[src/rtl/sico_play_stream_adapter_pkg.sv]
// SiCoStreamPkg: shared stream constants and the saturating drop-counter helper.
package SiCoStreamPkg;
    localparam int DROP_CNT_W = 16;
    localparam logic [DROP_CNT_W-1:0] DROP_CNT_MAX = '1;
    function automatic logic [DROP_CNT_W-1:0] sat_inc(input logic [DROP_CNT_W-1:0] c);
        return (c == DROP_CNT_MAX) ? c : c + DROP_CNT_W'(1);
    endfunction
endpackage

[src/rtl/sico_sync_fifo.sv]
// sico_sync_fifo: first-word-fall-through FIFO with wrap-bit pointers.
module sico_sync_fifo #(
    parameter int DATA_W = 8,
    parameter int DEPTH  = 4
) (
    input  logic                       clk_i,
    input  logic                       rst_ni,
    input  logic                       push_i,
    input  logic                       pop_i,
    input  logic [DATA_W-1:0]          data_i,
    output logic [DATA_W-1:0]          data_o,
    output logic                       empty_o,
    output logic                       full_o,
    output logic [$clog2(DEPTH):0]     level_o
);
    localparam int AW = $clog2(DEPTH);
    localparam int PW = AW + 1;
    if (DEPTH < 2 || (DEPTH & (DEPTH - 1)) != 0) begin : g_bad_depth
        $error("sico_sync_fifo: DEPTH must be a power of two >= 2");
    end
    if (DATA_W < 1 || DATA_W > 1023) begin : g_bad_width
        $error("sico_sync_fifo: DATA_W must be 1..1023");
    end
    logic [DATA_W-1:0] mem [DEPTH];
    logic [PW-1:0]     wr_q, rd_q;
    assign empty_o = wr_q == rd_q;
    assign full_o  = (wr_q[AW] != rd_q[AW]) && (wr_q[AW-1:0] == rd_q[AW-1:0]);
    assign level_o = wr_q - rd_q;
    assign data_o  = mem[rd_q[AW-1:0]];
    always_ff @(posedge clk_i) begin
        if (push_i) mem[wr_q[AW-1:0]] <= data_i;
    end
    always_ff @(posedge clk_i or negedge rst_ni) begin
        if (!rst_ni) begin
            wr_q <= '0;
            rd_q <= '0;
        end else begin
            if (push_i) wr_q <= wr_q + PW'(1);
            if (pop_i)  rd_q <= rd_q + PW'(1);
        end
    end
endmodule

[src/rtl/sico_play_stream_adapter.sv]
// sico_play_stream_adapter: buffers player words into a FIFO, counting words dropped while full.
module sico_play_stream_adapter
    import SiCoStreamPkg::*;
#(
    parameter int DATA_W = 8,
    parameter int DEPTH  = 4
) (
    input  logic                    clk_i,
    input  logic                    rst_ni,
    input  logic [DATA_W:0]         ply_i,
    output logic                    m_valid_o,
    output logic [DATA_W-1:0]       m_data_o,
    input  logic                    m_ready_i,
    input  logic                    clear_i,
    output logic [$clog2(DEPTH):0]  level_o,
    output logic                    overflow_o,
    output logic [DROP_CNT_W-1:0]   drop_cnt_o
);
    logic empty, full, pop, push, drop;
    assign m_valid_o = ~empty;
    assign pop  = ~empty & m_ready_i;
    // A full FIFO still takes a word when the head leaves in the same cycle.
    assign push = ply_i[DATA_W] & (~full | pop);
    assign drop = ply_i[DATA_W] & full & ~pop;
    sico_sync_fifo #(.DATA_W(DATA_W), .DEPTH(DEPTH)) u_fifo (
        .clk_i   (clk_i),
        .rst_ni  (rst_ni),
        .push_i  (push),
        .pop_i   (pop),
        .data_i  (ply_i[DATA_W-1:0]),
        .data_o  (m_data_o),
        .empty_o (empty),
        .full_o  (full),
        .level_o (level_o)
    );
    always_ff @(posedge clk_i or negedge rst_ni) begin
        if (!rst_ni) begin
            overflow_o <= 1'b0;
            drop_cnt_o <= '0;
        end else if (clear_i) begin
            overflow_o <= drop;
            drop_cnt_o <= drop ? DROP_CNT_W'(1) : '0;
        end else if (drop) begin
            overflow_o <= 1'b1;
            drop_cnt_o <= sat_inc(drop_cnt_o);
        end
    end
endmodule

[config.mk]
export PLATFORM = asap7
export DESIGN_NAME = sico_play_stream_adapter
export DESIGN_NICKNAME = d
export VERILOG_FILES = /design/src/rtl/sico_play_stream_adapter_pkg.sv /design/src/rtl/sico_sync_fifo.sv /design/src/rtl/sico_play_stream_adapter.sv
export SDC_FILE = /design/constraint.sdc
export NUM_CORES = 1
export LEC_CHECK = 0
export BUFFER_PORTS_ARGS = -buffer_cell BUFx2_ASAP7_75t_R
export CAP_MARGIN = 20
export CORE_MARGIN = 2
export CORE_UTILIZATION = 45
export CORNER = TC
export CTS_BUF_LIST = BUFx8_ASAP7_75t_R
export DETAILED_ROUTE_END_ITERATION = 6
export PLACE_DENSITY = 0.66
export SETUP_SLACK_MARGIN = 50.0
export SYNTH_ARGS = -nofsm -noshare
export SYNTH_HDL_FRONTEND = slang
export SYNTH_SLANG_ARGS = --single-unit
export TNS_END_PERCENT = 20
[constraint.sdc]
# times in ps, capacitances in fF
create_clock -name clk_i -period 630 [get_ports clk_i]
set_input_delay 126 -clock clk_i [delete_from_list [all_inputs] [get_ports clk_i]]
set_output_delay 126 -clock clk_i [all_outputs]
set_load 5 [all_outputs]
==> results of run 1 <==
## routing by layer
layer	up-vias	share of wire, %	GRT usage [%]
M4	31	8.7	1.90
M3	124	44	9.45
M2	1522	43	12.9
M5	0	3.3	1.26
M6	0	0	0
M7	-	0	0
M1	1134	-	-
## final cells by class
class,count,area (um^2)
inverter,35,1.57
tap,70,2.04
multi-input combinational,204,20.3
sequential,55,18.1
clock buffer,5,0.875
tie,23,1.01
fill,483,43.2
clock inverter,3,0.204
timing repair buffer,42,3.08
## worst max-delay path, delay by kind of cell, from the launching register on
| family | cells | cell delay, ps |
|---|---|---|
| flip-flops | 1 | 94 |
| AND/OR/NAND/NOR | 1 | 35 |
| buffers and inverters | 3 | 100 |
| adder cells (fa/ha/maj) | 1 | 47 |
## cells by family (layout without fill, tap and decap cells)
family                   count (synthesis)  count (layout)
AO/OA/AOI/OAI                           86              86
AND/OR/NAND/NOR                        106             106
other                                    1              23
flip-flops                              55              55
buffers and inverters                   56              85
adder cells (fa/ha/maj)                  1               1
XOR/XNOR                                11              11
## sequential cells by signal, summed over array words and instances (netlist names)
| register | flops |
|---|---|
| u_fifo.mem | 32 |
| drop_cnt_o | 16 |
| u_fifo.wr_q | 3 |
| overflow_o | 1 |
| u_fifo.rd_q | 3 |
## placed cells by master (no fill, tap or decap), types with 2 or more instances in the layout
cell type    instances
OA21x2               6
AO21x1              48
OR4x1               12
OR3x1               17
XOR2x2               2
OR5x1                4
DFFHQNx1            32
OR2x2               10
AND5x1               3
BUFx2               41
INVx1               35
AND4x1               5
AND2x2               4
NAND2x1             12
DFFASRHQNx1         23
XNOR2x2              8
OAI21x1             15
OA211x2              9
NOR2x1              35
AND3x1               3
TIEHIx1             23
BUFx8                5
AOI21x1              7
## metrics by stage
| step | setup slack, ps | util (%) |
|---|---|---|
| after floorplan | 290 | - |
| after global placement | 233 | 51.0 |
| after detailed placement | 232 | 51.0 |
| after CTS | 175 | 52.2 |
| after global routing | 158 | 52.2 |
| final | 177 | 52.2 |
## path summary, 6_finish.rpt
path	end	start	cells after the start	slack, ps
min in group asynchronous	drop_cnt_o[8]	rst_ni	1	88
max reg2reg	drop_cnt_o[6]	u_fifo.rd_q[0]	6	261
min reg2reg	drop_cnt_o[15]	drop_cnt_o[15]	1	61
max in group asynchronous	u_fifo.rd_q[2]	rst_ni	1	517
min	drop_cnt_o[15]	drop_cnt_o[15]	1	61
max	level_o[1]	u_fifo.rd_q[0]	5	177
## synth_stat cells (all sizes together)
| cell type | instances |
|---|---|
| OAI21 | 15 |
| OR2 | 11 |
| AND5 | 3 |
| OA21 | 6 |
| OA211 | 9 |
| DFFHQN | 32 |
| OR3 | 17 |
| OR4 | 12 |
| NOR2 | 35 |
| TIEHI | 1 |
| AND4 | 5 |
| AO21 | 48 |
| AND3 | 3 |
| AND2 | 4 |
| XOR2 | 2 |
| BUF | 21 |
| INV | 35 |
| NAND2 | 12 |
| XNOR2 | 9 |
| AOI211 | 1 |
| OR5 | 4 |
| FA | 1 |
| AOI21 | 7 |
| DFFASRHQN | 23 |
## power breakdown
group / switching [uW] / leakage [uW] / total [uW] / internal (uW)
logic: 150 / 0.0223 / 282 / 132
registers: 38.0 / 0.0108 / 197 / 159
clock network: 34.1 / 0.00140 / 63.0 / 29.0
==> impl_summary.log, run 1 <==
[metrics] class of the tightest hold or removal check: reg -> reg
[metrics] static leakage: between 0.03 and 0.04 uW
[metrics] fraction of final layout cells with drive strength greater than 1: between 20 and 25%
[metrics] CTS Buffer Depth: 2
[metrics] worst clock skew: a little over 3 ps
[metrics] average footprint of a synthesized cell: between 0.1 and 0.15 um^2
[metrics] sinks on the clock net: between 50 and 60
[metrics] detailed-routed wire length on M3: about 350 um
[metrics] slowest library cell on the worst path: DFFASRHQNx1
[metrics] clock latency on the worst-skew pair: about 50 ps
[metrics] CP Data Required Time: between 500 and 600 ps
[metrics] clock tree from TritonCTS: built
[metrics] post-CTS resize count: 0
[metrics] Rel. slew slack: approximately 50%
[metrics] FMAX: about 2200 MHz
[metrics] fraction of the cycle the final worst path needs: between 70% and 80%
[metrics] Syn-to-layout area delta: 12.7%
[metrics] placeable core area: 90.3 um^2
[metrics] dominant combinational cell family by area after synthesis: simple AND/OR/NAND/NOR gates
[metrics] sequential cell area fraction in the yosys report: between 40% and 50%
[metrics] wl on M2: 339 um
[metrics] worst slew pin tran: between 150 and 200 ps
[metrics] main area contributors after synthesis: DFFHQNx1 (22%), DFFASRHQNx1 (21%), AO21x1 (10%), NOR2x1 (7.3%), OAI21x1 (4.2%)
[metrics] count of antenna diodes in the layout: 0
[metrics] Syn Inst Count: ~320
[metrics] first-pass GRT wire length: around 1300 um
[metrics] arrival time at the worst endpoint: roughly 330 ps
[metrics] parity-gate share of the synthesized area counting xor and xnor cells: between 4 and 5%
[metrics] routed length on M4: ~68 um
[metrics] number of setup violations in the final report: 0
[metrics] cell occurring most often along the worst timing path: INVx1
[metrics] maximum vdd drop: between 2000 and 3000 uV
[metrics] compound-cell area share of the yosys netlist: 20.6%
[metrics] post-synthesis sequential element count: 55
[metrics] Fin. Hold Viols: 0
[metrics] cell chain of the critical path: INVx1, NAND2x1, FAx1, INVx1, BUFx2
[metrics] pins over their slew limit: 0
[metrics] Final Instance Count excl. Fillers: around 440
[metrics] layout net count: 380
[metrics] RSZ-0062 raised after global routing: false
[metrics] clock period minus worst slack: ~450 ps
[metrics] power density over the cells: ~11000 nW/um^2
[metrics] final worst hold slack: 61.4 ps
[metrics] largest stage delay on the critical path: 94 ps
[metrics] DRC violations left: 0
[metrics] Design Area, Final: 47.2 um^2
[metrics] total die area: ~190 um^2
[metrics] postcts setup bufs: 0
[metrics] TritonCTS buffer count: 5
[metrics] adder-cell share of the synthesized area: 0.488%
[metrics] crit path launch type: register
[metrics] overall fraction of global-route tracks in use: 5.22%
[metrics] pin count of the biggest net entering global routing: 24
[metrics] final-layout setup total negative slack: 0 ps
[metrics] Detailed Routing Iterations Pass 1: 2
[metrics] Initial Util: 46.3%
[metrics] proportion of netlist area held by the largest area contributor: 22.3%
[metrics] library cell used as clock root buffer: BUFx8
[metrics] number of distinct library cell variants in the gate-level netlist after synthesis: 29
[metrics] post-layout power: ~540 uW
[metrics] fraction of the mapped netlist area in simple logic gates: between 20% and 30%
[metrics] critical setup path kind: reg -> out
[metrics] width of the chip: approximately 14 um
[metrics] total overflow reported by the global router: 0
[metrics] most area-hungry cell type in the Yosys netlist: DFFHQNx1
[metrics] via count of the first global-routing pass: about 2500
[metrics] total I/O pin count: 42
[metrics] DR WL/cell: between 1.5 and 2 um
[metrics] CP Capture Type: primary output
[metrics] remaining number of nets flagged by the antenna check after routing: 0
[metrics] number of levels the H-tree was split into: 2
[metrics] hold_buf cts: 0
[metrics] routed via count: roughly 2800
[metrics] row count: 35
[metrics] instance area at placement: 46.1 um^2
[metrics] number of DRC violations after detailed-routing iteration 0: a little over 100
[metrics] run status: finished clean
[metrics] Die H: ~14 um
[metrics] total half-perimeter wirelength after legalization and detailed placement: 570 um
[metrics] Via density: 6.43
[metrics] cell count after placement: ~430
[metrics] Port-buffer cells: 41
[metrics] sum of routed wire length over all layers: between 700 and 800 um
[metrics] Clock Pin Slew Worst Setup and Hold Paths: 20 ps
[metrics] max capacitance violation total: 0
[metrics] critical-path maximum fanout: 11
[metrics] Synth Cell Area: between 40 and 50 um^2
[metrics] routability-driven placement congestion ratio: approximately 0.56
[metrics] total of warnings raised by yosys: 1
No activity file was read; power rests on OpenSTA's default activity.
==> run 2: changes to the inputs <==
ABC_AREA = 1   (was not set)
PLACE_DENSITY = 0.68   (was 0.66)
clock period = 410 ps   (was 630 ps; I/O delays follow)
==> run 2 against run 1 <==
Sequential share of layout area decreased by 7.6 points; final cell count increased by 24%; flip-flop and latch count unchanged; critical path type unchanged; largest cell class unchanged; largest power group unchanged; highest routed layer unchanged.
==> impl_summary.log, run 2 <==
[metrics] total die area: 222 um^2 (was 186 um^2)
[metrics] Rel. slew slack: 63.4% (was 50.1%)
[metrics] average footprint of a synthesized cell: 0.131 um^2 (was 0.132 um^2)
[metrics] fraction of final layout cells with drive strength greater than 1: 18.8% (was 24.5%)
[metrics] worst clock skew: 4.04 ps (was 3.08 ps)
[metrics] min setup slack post-route: 56.1 ps (was 177 ps)
[metrics] cell chain of the critical path: INVx2, FAx1, XNOR2x2, BUFx2 (was INVx1, NAND2x1, FAx1, INVx1, BUFx2)
[metrics] placeable core area: 114 um^2 (was 90.3 um^2)
[metrics] static leakage: 0.0402 uW (was 0.0346 uW)
[metrics] post-synthesis sequential element count: 55 (unchanged)
[metrics] routed length on M4: 69 um (was 68 um)
[metrics] via count of the first global-routing pass: 3219 (was 2469)
[metrics] sinks on the clock net: 55 (unchanged)
[metrics] final core occ: 51.5% (was 52.2%)
[metrics] main flop type after synthesis: DFFHQNx1 (unchanged)
[metrics] Synth Cell Area: 53.6 um^2 (was 41.8 um^2)
[metrics] run status: finished clean (unchanged)
[metrics] maximum vdd drop: 4720 uV (was 2740 uV)
[metrics] Die H: 14.9 um (was 13.6 um)
[metrics] most numerous cell in the Yosys netlist: INVx1 (was AO21x1)
[metrics] overall fraction of global-route tracks in use: 5.62% (was 5.22%)
[metrics] parity-gate share of the synthesized area counting xor and xnor cells: 2.40% (was 4.25%)
[metrics] fraction of the cycle the final worst path needs: roughly 86%
[metrics] number of distinct library cell variants in the gate-level netlist after synthesis: 27 (was 29)
[metrics] CP Capture Type: primary output (unchanged)
[metrics] post-layout power: 939 uW (was 542 uW)
[metrics] footprint of the multi-input gates: 29.6 um^2 (was 20.3 um^2)
[metrics] Via density: 6.52 (was 6.43)
[metrics] detailed-routed wire length on M3: 533 um (was 347 um)
[metrics] routability-driven placement congestion ratio: 0.528 (was 0.556)
[metrics] class of the tightest hold or removal check: in -> async (was reg -> reg)
[metrics] Syn-to-layout area delta: 10.0% (was 12.7%)
[metrics] Initial Util: 46.9% (was 46.3%)
[metrics] width of the chip: 14.9 um (was 13.6 um)
[metrics] most used cells in the layout excluding fill and tap cells: OAI21x1 (64), INVx1 (63), NAND2x1 (53) (was AO21x1 (48), BUFx2 (41), INVx1 (35), NOR2x1 (35), DFFHQNx1 (32))
[metrics] proportion of register bits with asynchronous set or reset after synthesis: 41.8% (unchanged)
[metrics] number of setup violations in the final report: 0 (unchanged)
[metrics] remaining number of nets flagged by the antenna check after routing: 0 (unchanged)
[metrics] wl on M2: 397 um (was 339 um)
[metrics] FMAX: between 2000 and 3000 MHz
[metrics] Fin. Hold Viols: 0 (unchanged)
[metrics] fraction of the mapped netlist area in simple logic gates: 29.8% (was 23.3%)
[metrics] layout filler cell count: 611 (was 483)
[metrics] library cell used as clock root buffer: BUFx8 (unchanged)
[metrics] CP Data Required Time: 328 ps (was 504 ps)
[metrics] pins over their slew limit: 0 (unchanged)
[metrics] clock tree from TritonCTS: built (unchanged)
[metrics] Detailed Routing Iterations Pass 1: 2 (unchanged)
[metrics] DR WL/cell: 1.91 um (was 1.79 um)
[metrics] critical-path maximum fanout: 6 (was 11)
[metrics] max capacitance violation total: 0 (unchanged)
[metrics] worst slack, placed: 82.6 ps (was 232 ps)
[metrics] total overflow reported by the global router: 0 (unchanged)
[metrics] hold_buf cts: 0 (unchanged)
[metrics] TritonCTS buffer count: 5 (unchanged)
[metrics] number of DRC violations after detailed-routing iteration 0: 44 (was 103)
[metrics] most common library cell in the layout ignoring fill and taps: OAI21x1 (was AO21x1)
[metrics] largest stage delay on the critical path: 91 ps (was 94 ps)
[metrics] compound-cell area share of the yosys netlist: 22.6% (was 20.6%)
[metrics] row count: 39 (was 35)
[metrics] adder-cell share of the synthesized area: 0.381% (was 0.488%)
[metrics] RSZ-0062 raised after global routing: true (was false)
[metrics] first-pass GRT wire length: 1650 um (was 1260 um)
[metrics] instance area at placement: 57.6 um^2 (was 46.1 um^2)
[metrics] critical setup path kind: reg -> out (unchanged)
[metrics] dominant combinational cell family by area after synthesis: simple AND/OR/NAND/NOR gates (unchanged)
[metrics] Port-buffer cells: 41 (unchanged)
[metrics] area taken by flip-flops and latches: 18.1 um^2 (unchanged)
[metrics] Design Area, Final: 58.9 um^2 (was 47.2 um^2)
[metrics] number of levels the H-tree was split into: 2 (unchanged)
[metrics] total half-perimeter wirelength after legalization and detailed placement: 773 um (was 570 um)
[metrics] layout net count: 475 (was 380)
[metrics] arrival time at the worst endpoint: 272 ps (was 327 ps)
[metrics] clock period minus worst slack: around 350 ps
[metrics] main area contributors after synthesis: DFFHQNx1 (17%), DFFASRHQNx1 (16%), OAI21x1 (14%), NAND3x1 (10%), NAND2x1 (8.7%) (was DFFHQNx1 (22%), DFFASRHQNx1 (21%), AO21x1 (10%), NOR2x1 (7.3%), OAI21x1 (4.2%))
[metrics] clock latency on the worst-skew pair: 52 ps (was 50 ps)
[metrics] sum of routed wire length over all layers: 1030 um (was 782 um)
[metrics] flip-flop count of the largest register, all copies and words added: 32 (unchanged)
[metrics] Syn Inst Count: 409 (was 316)
[metrics] most frequent cells after synthesis: INVx1 (65), OAI21x1 (64), NAND2x1 (53), NAND3x1 (35), DFFHQNx1 (32) (was AO21x1 (48), NOR2x1 (35), INVx1 (34), DFFHQNx1 (32), DFFASRHQNx1 (23))
[metrics] final-layout setup total negative slack: 0 ps (unchanged)
[metrics] most area-hungry cell type in the Yosys netlist: DFFHQNx1 (unchanged)
[metrics] crit path launch type: register (unchanged)
[metrics] DRC violations left: 0 (unchanged)
[metrics] count of antenna diodes in the layout: 0 (unchanged)
[metrics] total of warnings raised by yosys: 1 (unchanged)
[metrics] pin count of the biggest net entering global routing: 33 (was 24)
[metrics] worst slew pin tran: 117 ps (was 160 ps)
[metrics] power density over the cells: 15900 nW/um^2 (was 11500 nW/um^2)
[metrics] proportion of netlist area held by the largest area contributor: 17.4% (was 22.3%)
[metrics] CTS Buffer Depth: 2 (unchanged)
[metrics] slowest library cell on the worst path: DFFASRHQNx1 (unchanged)
[metrics] sequential cell area fraction in the yosys report: 33.7% (was 43.1%)
[metrics] Clock Pin Slew Worst Setup and Hold Paths: 21 ps (was 20 ps)
[metrics] total I/O pin count: 42 (unchanged)
[metrics] routed via count: 3520 (was 2811)
run 2: cell types whose count changed after synthesis, moves of 10 or more:
cell	change
OAI21x1	+49
NAND2x1	+41
AO21x1	-36
NAND3x1	+35
INVx1	+31
AOI21x1	+12
OR4x1	-12
BUFx3	-10
OR2x2	-10
OR3x1	-10
run 2: worst paths after layout:
check	cells after the start	to	slack, ps	from
max	4	level_o[2]	56	u_fifo.wr_q[1]
min	1	drop_cnt_o[13]	43	rst_ni
max reg2reg	8	u_fifo.mem[1][2]	83	u_fifo.rd_q[1]
min reg2reg	3	u_fifo.mem[3][6]	61	u_fifo.mem[3][6]
max in group asynchronous	1	u_fifo.wr_q[1]	339	rst_ni
min in group clk_i	3	u_fifo.mem[3][6]	61	u_fifo.mem[3][6]
run 2: metrics by stage:
stage	instances	hold WS, ps
CTS	539	44.9
detailed placement	531	61.2
global placement	531	60.8
global route	540	44.8
floorplan	431	59.8
finish	540	43.1
run 2: timing repair:
item / in CTS / in global routing
gates cloned: 0 / 0
pin swaps: 0 / 0
setup buffers: 0 / 1
resized for setup: 3 / 0
endpoints found under the setup margin: 9 / 9
run 2: worst max-delay path, delay by kind of cell, from the launching register on:
| family | cells | cell delay (ps) |
|---|---|---|
| xor gates and xnor gates | 1 | 41 |
| DFF | 1 | 91 |
| adders and majority gates | 1 | 33 |
| buffers and inverters | 2 | 55 |
run 2: report_power, final:
group	total (uW)	leakage, uW	switching, uW	internal, uW
combinational	548	0.0278	356	192
clock	103	0.00148	57.3	45.4
sequential	289	0.0109	42.3	247
run 2: final cells by class:
type	instances	share of cell area, %
multi-input cells	260	50.2
flip-flops and latches	55	30.6
repair buffers	49	6.61
inverters	67	5.07
well taps	78	3.86
tie cells	23	1.71
clock buffers	5	1.48
clock inverters	3	0.421
run 2: cell families after synthesis:
family	Yosys count
buf+inv	93
flops	55
other cells	1
fa+ha+maj	1
xor+xnor	8
simple gates	146
compound gates	105
run 2: metal layers:
| metal | vias up | share of wire [%] | track usage, % |
|---|---|---|---|
| M6 | 0 | 0 | 0 |
| M5 | 0 | 3.0 | 1.53 |
| M3 | 138 | 52 | 11.9 |
| M2 | 1968 | 39 | 12.3 |
| M4 | 35 | 6.7 | 1.48 |
| M7 | - | 0 | 0 |
| M1 | 1379 | - | - |
==> run 3: changes to the inputs <==
CORE_UTILIZATION = 60   (was 45)
PLACE_DENSITY = 0.82   (was 0.68)
clock period = 420 ps   (was 410 ps; I/O delays follow)
==> run 3 against run 2 <==
Flip-flop and latch count did not move; combinational power fell by 3%; first-iteration DRC count rose by 61%; sequential share of layout area rose by 0.34 points; clock skew fell by 0.45 ps; worst setup slack improved by 6.6 ps; largest cell class unchanged; sequential power fell by 2%; die area fell by 19%; register-to-register slack improved by 12 ps; count of clock-buffer cells in the layout did not move.
==> impl_summary.log, run 3 (same netlist as run 2, synthesis figures left out) <==
[metrics] Clock Pin Slew Worst Setup and Hold Paths: 21 ps (about the same)
[metrics] largest stage delay on the critical path: 91 ps (about the same)
[metrics] remaining number of nets flagged by the antenna check after routing: 0 (unchanged)
[metrics] sinks on the clock net: 55 (unchanged)
[metrics] RSZ-0062 raised after global routing: false (was true)
[metrics] cell family contributing the most delay on the critical path: flip-flops (unchanged)
[metrics] cell count after placement: 520 (was 531)
[metrics] crit path launch type: register (unchanged)
[metrics] worst r2r path cells: 7 (was 8)
[metrics] flip-flop count of the largest register, all copies and words added: 32 (unchanged)
[metrics] via count of the first global-routing pass: 3310 (was 3219)
[metrics] layout filler cell count: 475 (was 611)
[metrics] slowest library cell on the worst path: DFFASRHQNx1 (unchanged)
[metrics] CTS Buffer Depth: 2 (unchanged)
[metrics] pins over their slew limit: 0 (unchanged)
[metrics] FMAX: 2800 MHz
[metrics] number of levels the H-tree was split into: 2 (unchanged)
[metrics] most used cells in the layout excluding fill and tap cells: INVx1 (65), OAI21x1 (64), NAND2x1 (53) (was OAI21x1 (64), INVx1 (63), NAND2x1 (53))
[metrics] count of antenna diodes in the layout: 0 (unchanged)
[metrics] final-layout setup total negative slack: 0 ps (unchanged)
[metrics] Detailed Routing Iterations Pass 1: 2 (unchanged)
[metrics] static leakage: 0.0397 uW (was 0.0402 uW)
[metrics] total half-perimeter wirelength after legalization and detailed placement: 745 um (was 773 um)
[metrics] worst slew pin tran: 118 ps (was 117 ps)
[metrics] library cell used as clock root buffer: BUFx8 (unchanged)
[metrics] CP Data Required Time: 336 ps (was 328 ps)
[metrics] TritonCTS buffer count: 5 (unchanged)
[metrics] critical register-to-register path startpoint: u_fifo.wr_q[1] (was u_fifo.rd_q[1])
[metrics] fraction of the cycle the final worst path needs: a little under nine tenths
[metrics] worst slack, placed: 90.4 ps (was 82.6 ps)
[metrics] row count: 34 (was 39)
[metrics] DRC violations left: 0 (unchanged)
[metrics] Initial Util: 62.4% (was 46.9%)
[metrics] routability-driven placement congestion ratio: 0.570 (was 0.528)
[metrics] Final Instance Count excl. Fillers: 528 (was 540)
[metrics] routed length on M4: 105 um (was 69 um)
[metrics] max capacitance violation total: 0 (unchanged)
[metrics] Port-buffer cells: 41 (unchanged)
[metrics] maximum vdd drop: 4350 uV (was 4720 uV)
[metrics] clock latency on the worst-skew pair: 51 ps (was 52 ps)
[metrics] run status: finished clean (unchanged)
[metrics] sum of routed wire length over all layers: 996 um (was 1030 um)
[metrics] part of the power in combinational logic: 58.4% (was 58.3%)
[metrics] Fin. Hold Viols: 0 (unchanged)
[metrics] setup slack of the most critical reg-to-reg path: 95 ps (was 83 ps)
[metrics] clock period minus worst slack: around 360 ps
[metrics] Int Power: 467 uW (was 484 uW)
[metrics] CP Capture Type: primary output (unchanged)
[metrics] clock network fraction of design power: 10.4% (was 10.9%)
[metrics] combined buffer and inverter count along the critical path: 2 (unchanged)
[metrics] worst clock skew: 3.59 ps (was 4.04 ps)
[metrics] Via density: 6.75 (was 6.52)
[metrics] min setup slack post-route: 62.7 ps (was 56.1 ps)
[metrics] sequential share of power: 31.2% (was 30.8%)
[metrics] total I/O pin count: 42 (unchanged)
[metrics] switching fraction of total power: 48.6% (was 48.5%)
[metrics] fraction of final layout cells with drive strength greater than 1: 18.0% (was 18.8%)
[metrics] class of the tightest hold or removal check: in -> async (unchanged)
[metrics] clock tree from TritonCTS: built (unchanged)
[metrics] wl on M2: 380 um (was 397 um)
[metrics] pin count of the biggest net entering global routing: 38 (was 33)
[metrics] power density over the cells: 15600 nW/um^2 (was 15900 nW/um^2)
[metrics] DR WL/cell: 1.89 um (was 1.91 um)
[metrics] total overflow reported by the global router: 0 (unchanged)
[metrics] worst reg2reg endpoint: u_fifo.mem[2][6] (was u_fifo.mem[1][2])
[metrics] routed via count: 3564 (was 3520)
[metrics] placeable core area: 85.8 um^2 (was 114 um^2)
[metrics] Rel. slew slack: 63.1% (was 63.4%)
[metrics] cell chain of the critical path: INVx2, FAx1, XNOR2x2, BUFx2 (unchanged)
[metrics] number of DRC violations after detailed-routing iteration 0: 71 (was 44)
[metrics] reported net switching power: 441 uW (was 455 uW)
[metrics] critical setup path kind: reg -> out (unchanged)
[metrics] number of setup violations in the final report: 0 (unchanged)
[metrics] arrival time at the worst endpoint: 273 ps (was 272 ps)
[metrics] critical-path maximum fanout: 6 (unchanged)
[metrics] detailed-routed wire length on M3: 482 um (was 533 um)
[metrics] overall fraction of global-route tracks in use: 6.90% (was 5.62%)
[metrics] first-pass GRT wire length: 1630 um (was 1650 um)
[metrics] most common library cell in the layout ignoring fill and taps: INVx1 (was OAI21x1)
[metrics] layout net count: 473 (was 475)
[metrics] Die H: 13.4 um (was 14.9 um)
[metrics] total die area: 181 um^2 (was 222 um^2)
[metrics] Syn-to-layout area delta: 8.82% (was 10.0%)
[metrics] width of the chip: 13.4 um (was 14.9 um)
[run 3: per-stage QoR]
stage / hold slack (ps) / area [um^2] / util, % / power, uW
after floorplan: 59.8 / 54.5 / - / 746
after detailed placement: 61.5 / 57.2 / 66.7 / 822
final: 46.9 / 58.3 / 68.0 / 909
after global placement: 61.0 / 57.2 / 66.7 / 815
after global routing: 49.6 / 58.3 / 68.0 / 945
after CTS: 48.8 / 58.3 / 68.0 / 914
[run 3: worst register-to-register path, stage by stage, from the launching register on]
cell	delay (ps)
DFFASRHQNx1	92
XOR2x2	47
NOR2x2	21
NAND2x2	15
OAI21x1	45
BUFx6f	49
OAI21x1	24
NAND2x1	17
[run 3: worst max-delay path by stage]
stage,startpoint,endpoint,slack (ps),depth (start not counted)
after floorplan,u_fifo.rd_q[0],level_o[2],88,6
after global placement,clear_i,drop_cnt_o[0],96,7
after detailed placement,clear_i,drop_cnt_o[0],90,7
after CTS,u_fifo.wr_q[1],level_o[2],62,4
after global routing,u_fifo.rd_q[1],m_data_o[5],53,5
final,u_fifo.wr_q[1],level_o[2],63,4
[run 3: area by class of cell]
cell class                      instances  area (um^2)  area share [%]
Clock buffer                            5        0.875            1.50
Tie cell                               23         1.01            1.73
Inverter                               67         2.97            5.10
Timing Repair Buffer                   47         3.63            6.23
Clock inverter                          3        0.175           0.300
Tap cell                               68         1.98            3.40
Sequential cell                        55         18.1            31.0
Multi-Input combinational cell        260         29.6            50.8
[run 3: power groups by stage]
stage               Sequential (uW)  Combinational [uW]  Clock (uW)
finish                          284                 531        94.1
global route                    287                 558        99.3
CTS                             284                 535        94.5
detailed placement              290                 533           0
global placement                289                 526           0
floorplan                       279                 467           0
[run 3: routing by layer]
metal	up-vias	share of wire (%)	global-route usage, %
M5	0	2.8	1.71
M1	1375	-	-
M6	0	0	0
M3	202	48	13.3
M7	-	0	0
M4	38	11	1.69
M2	1949	38	16.8
[run 3: timing repair]
item                                    in CTS  in global routing
endpoints found under the setup margin       8                  0
hold buffers                                 0                  0
setup buffers                                0                  0
resized for setup                            1                  0
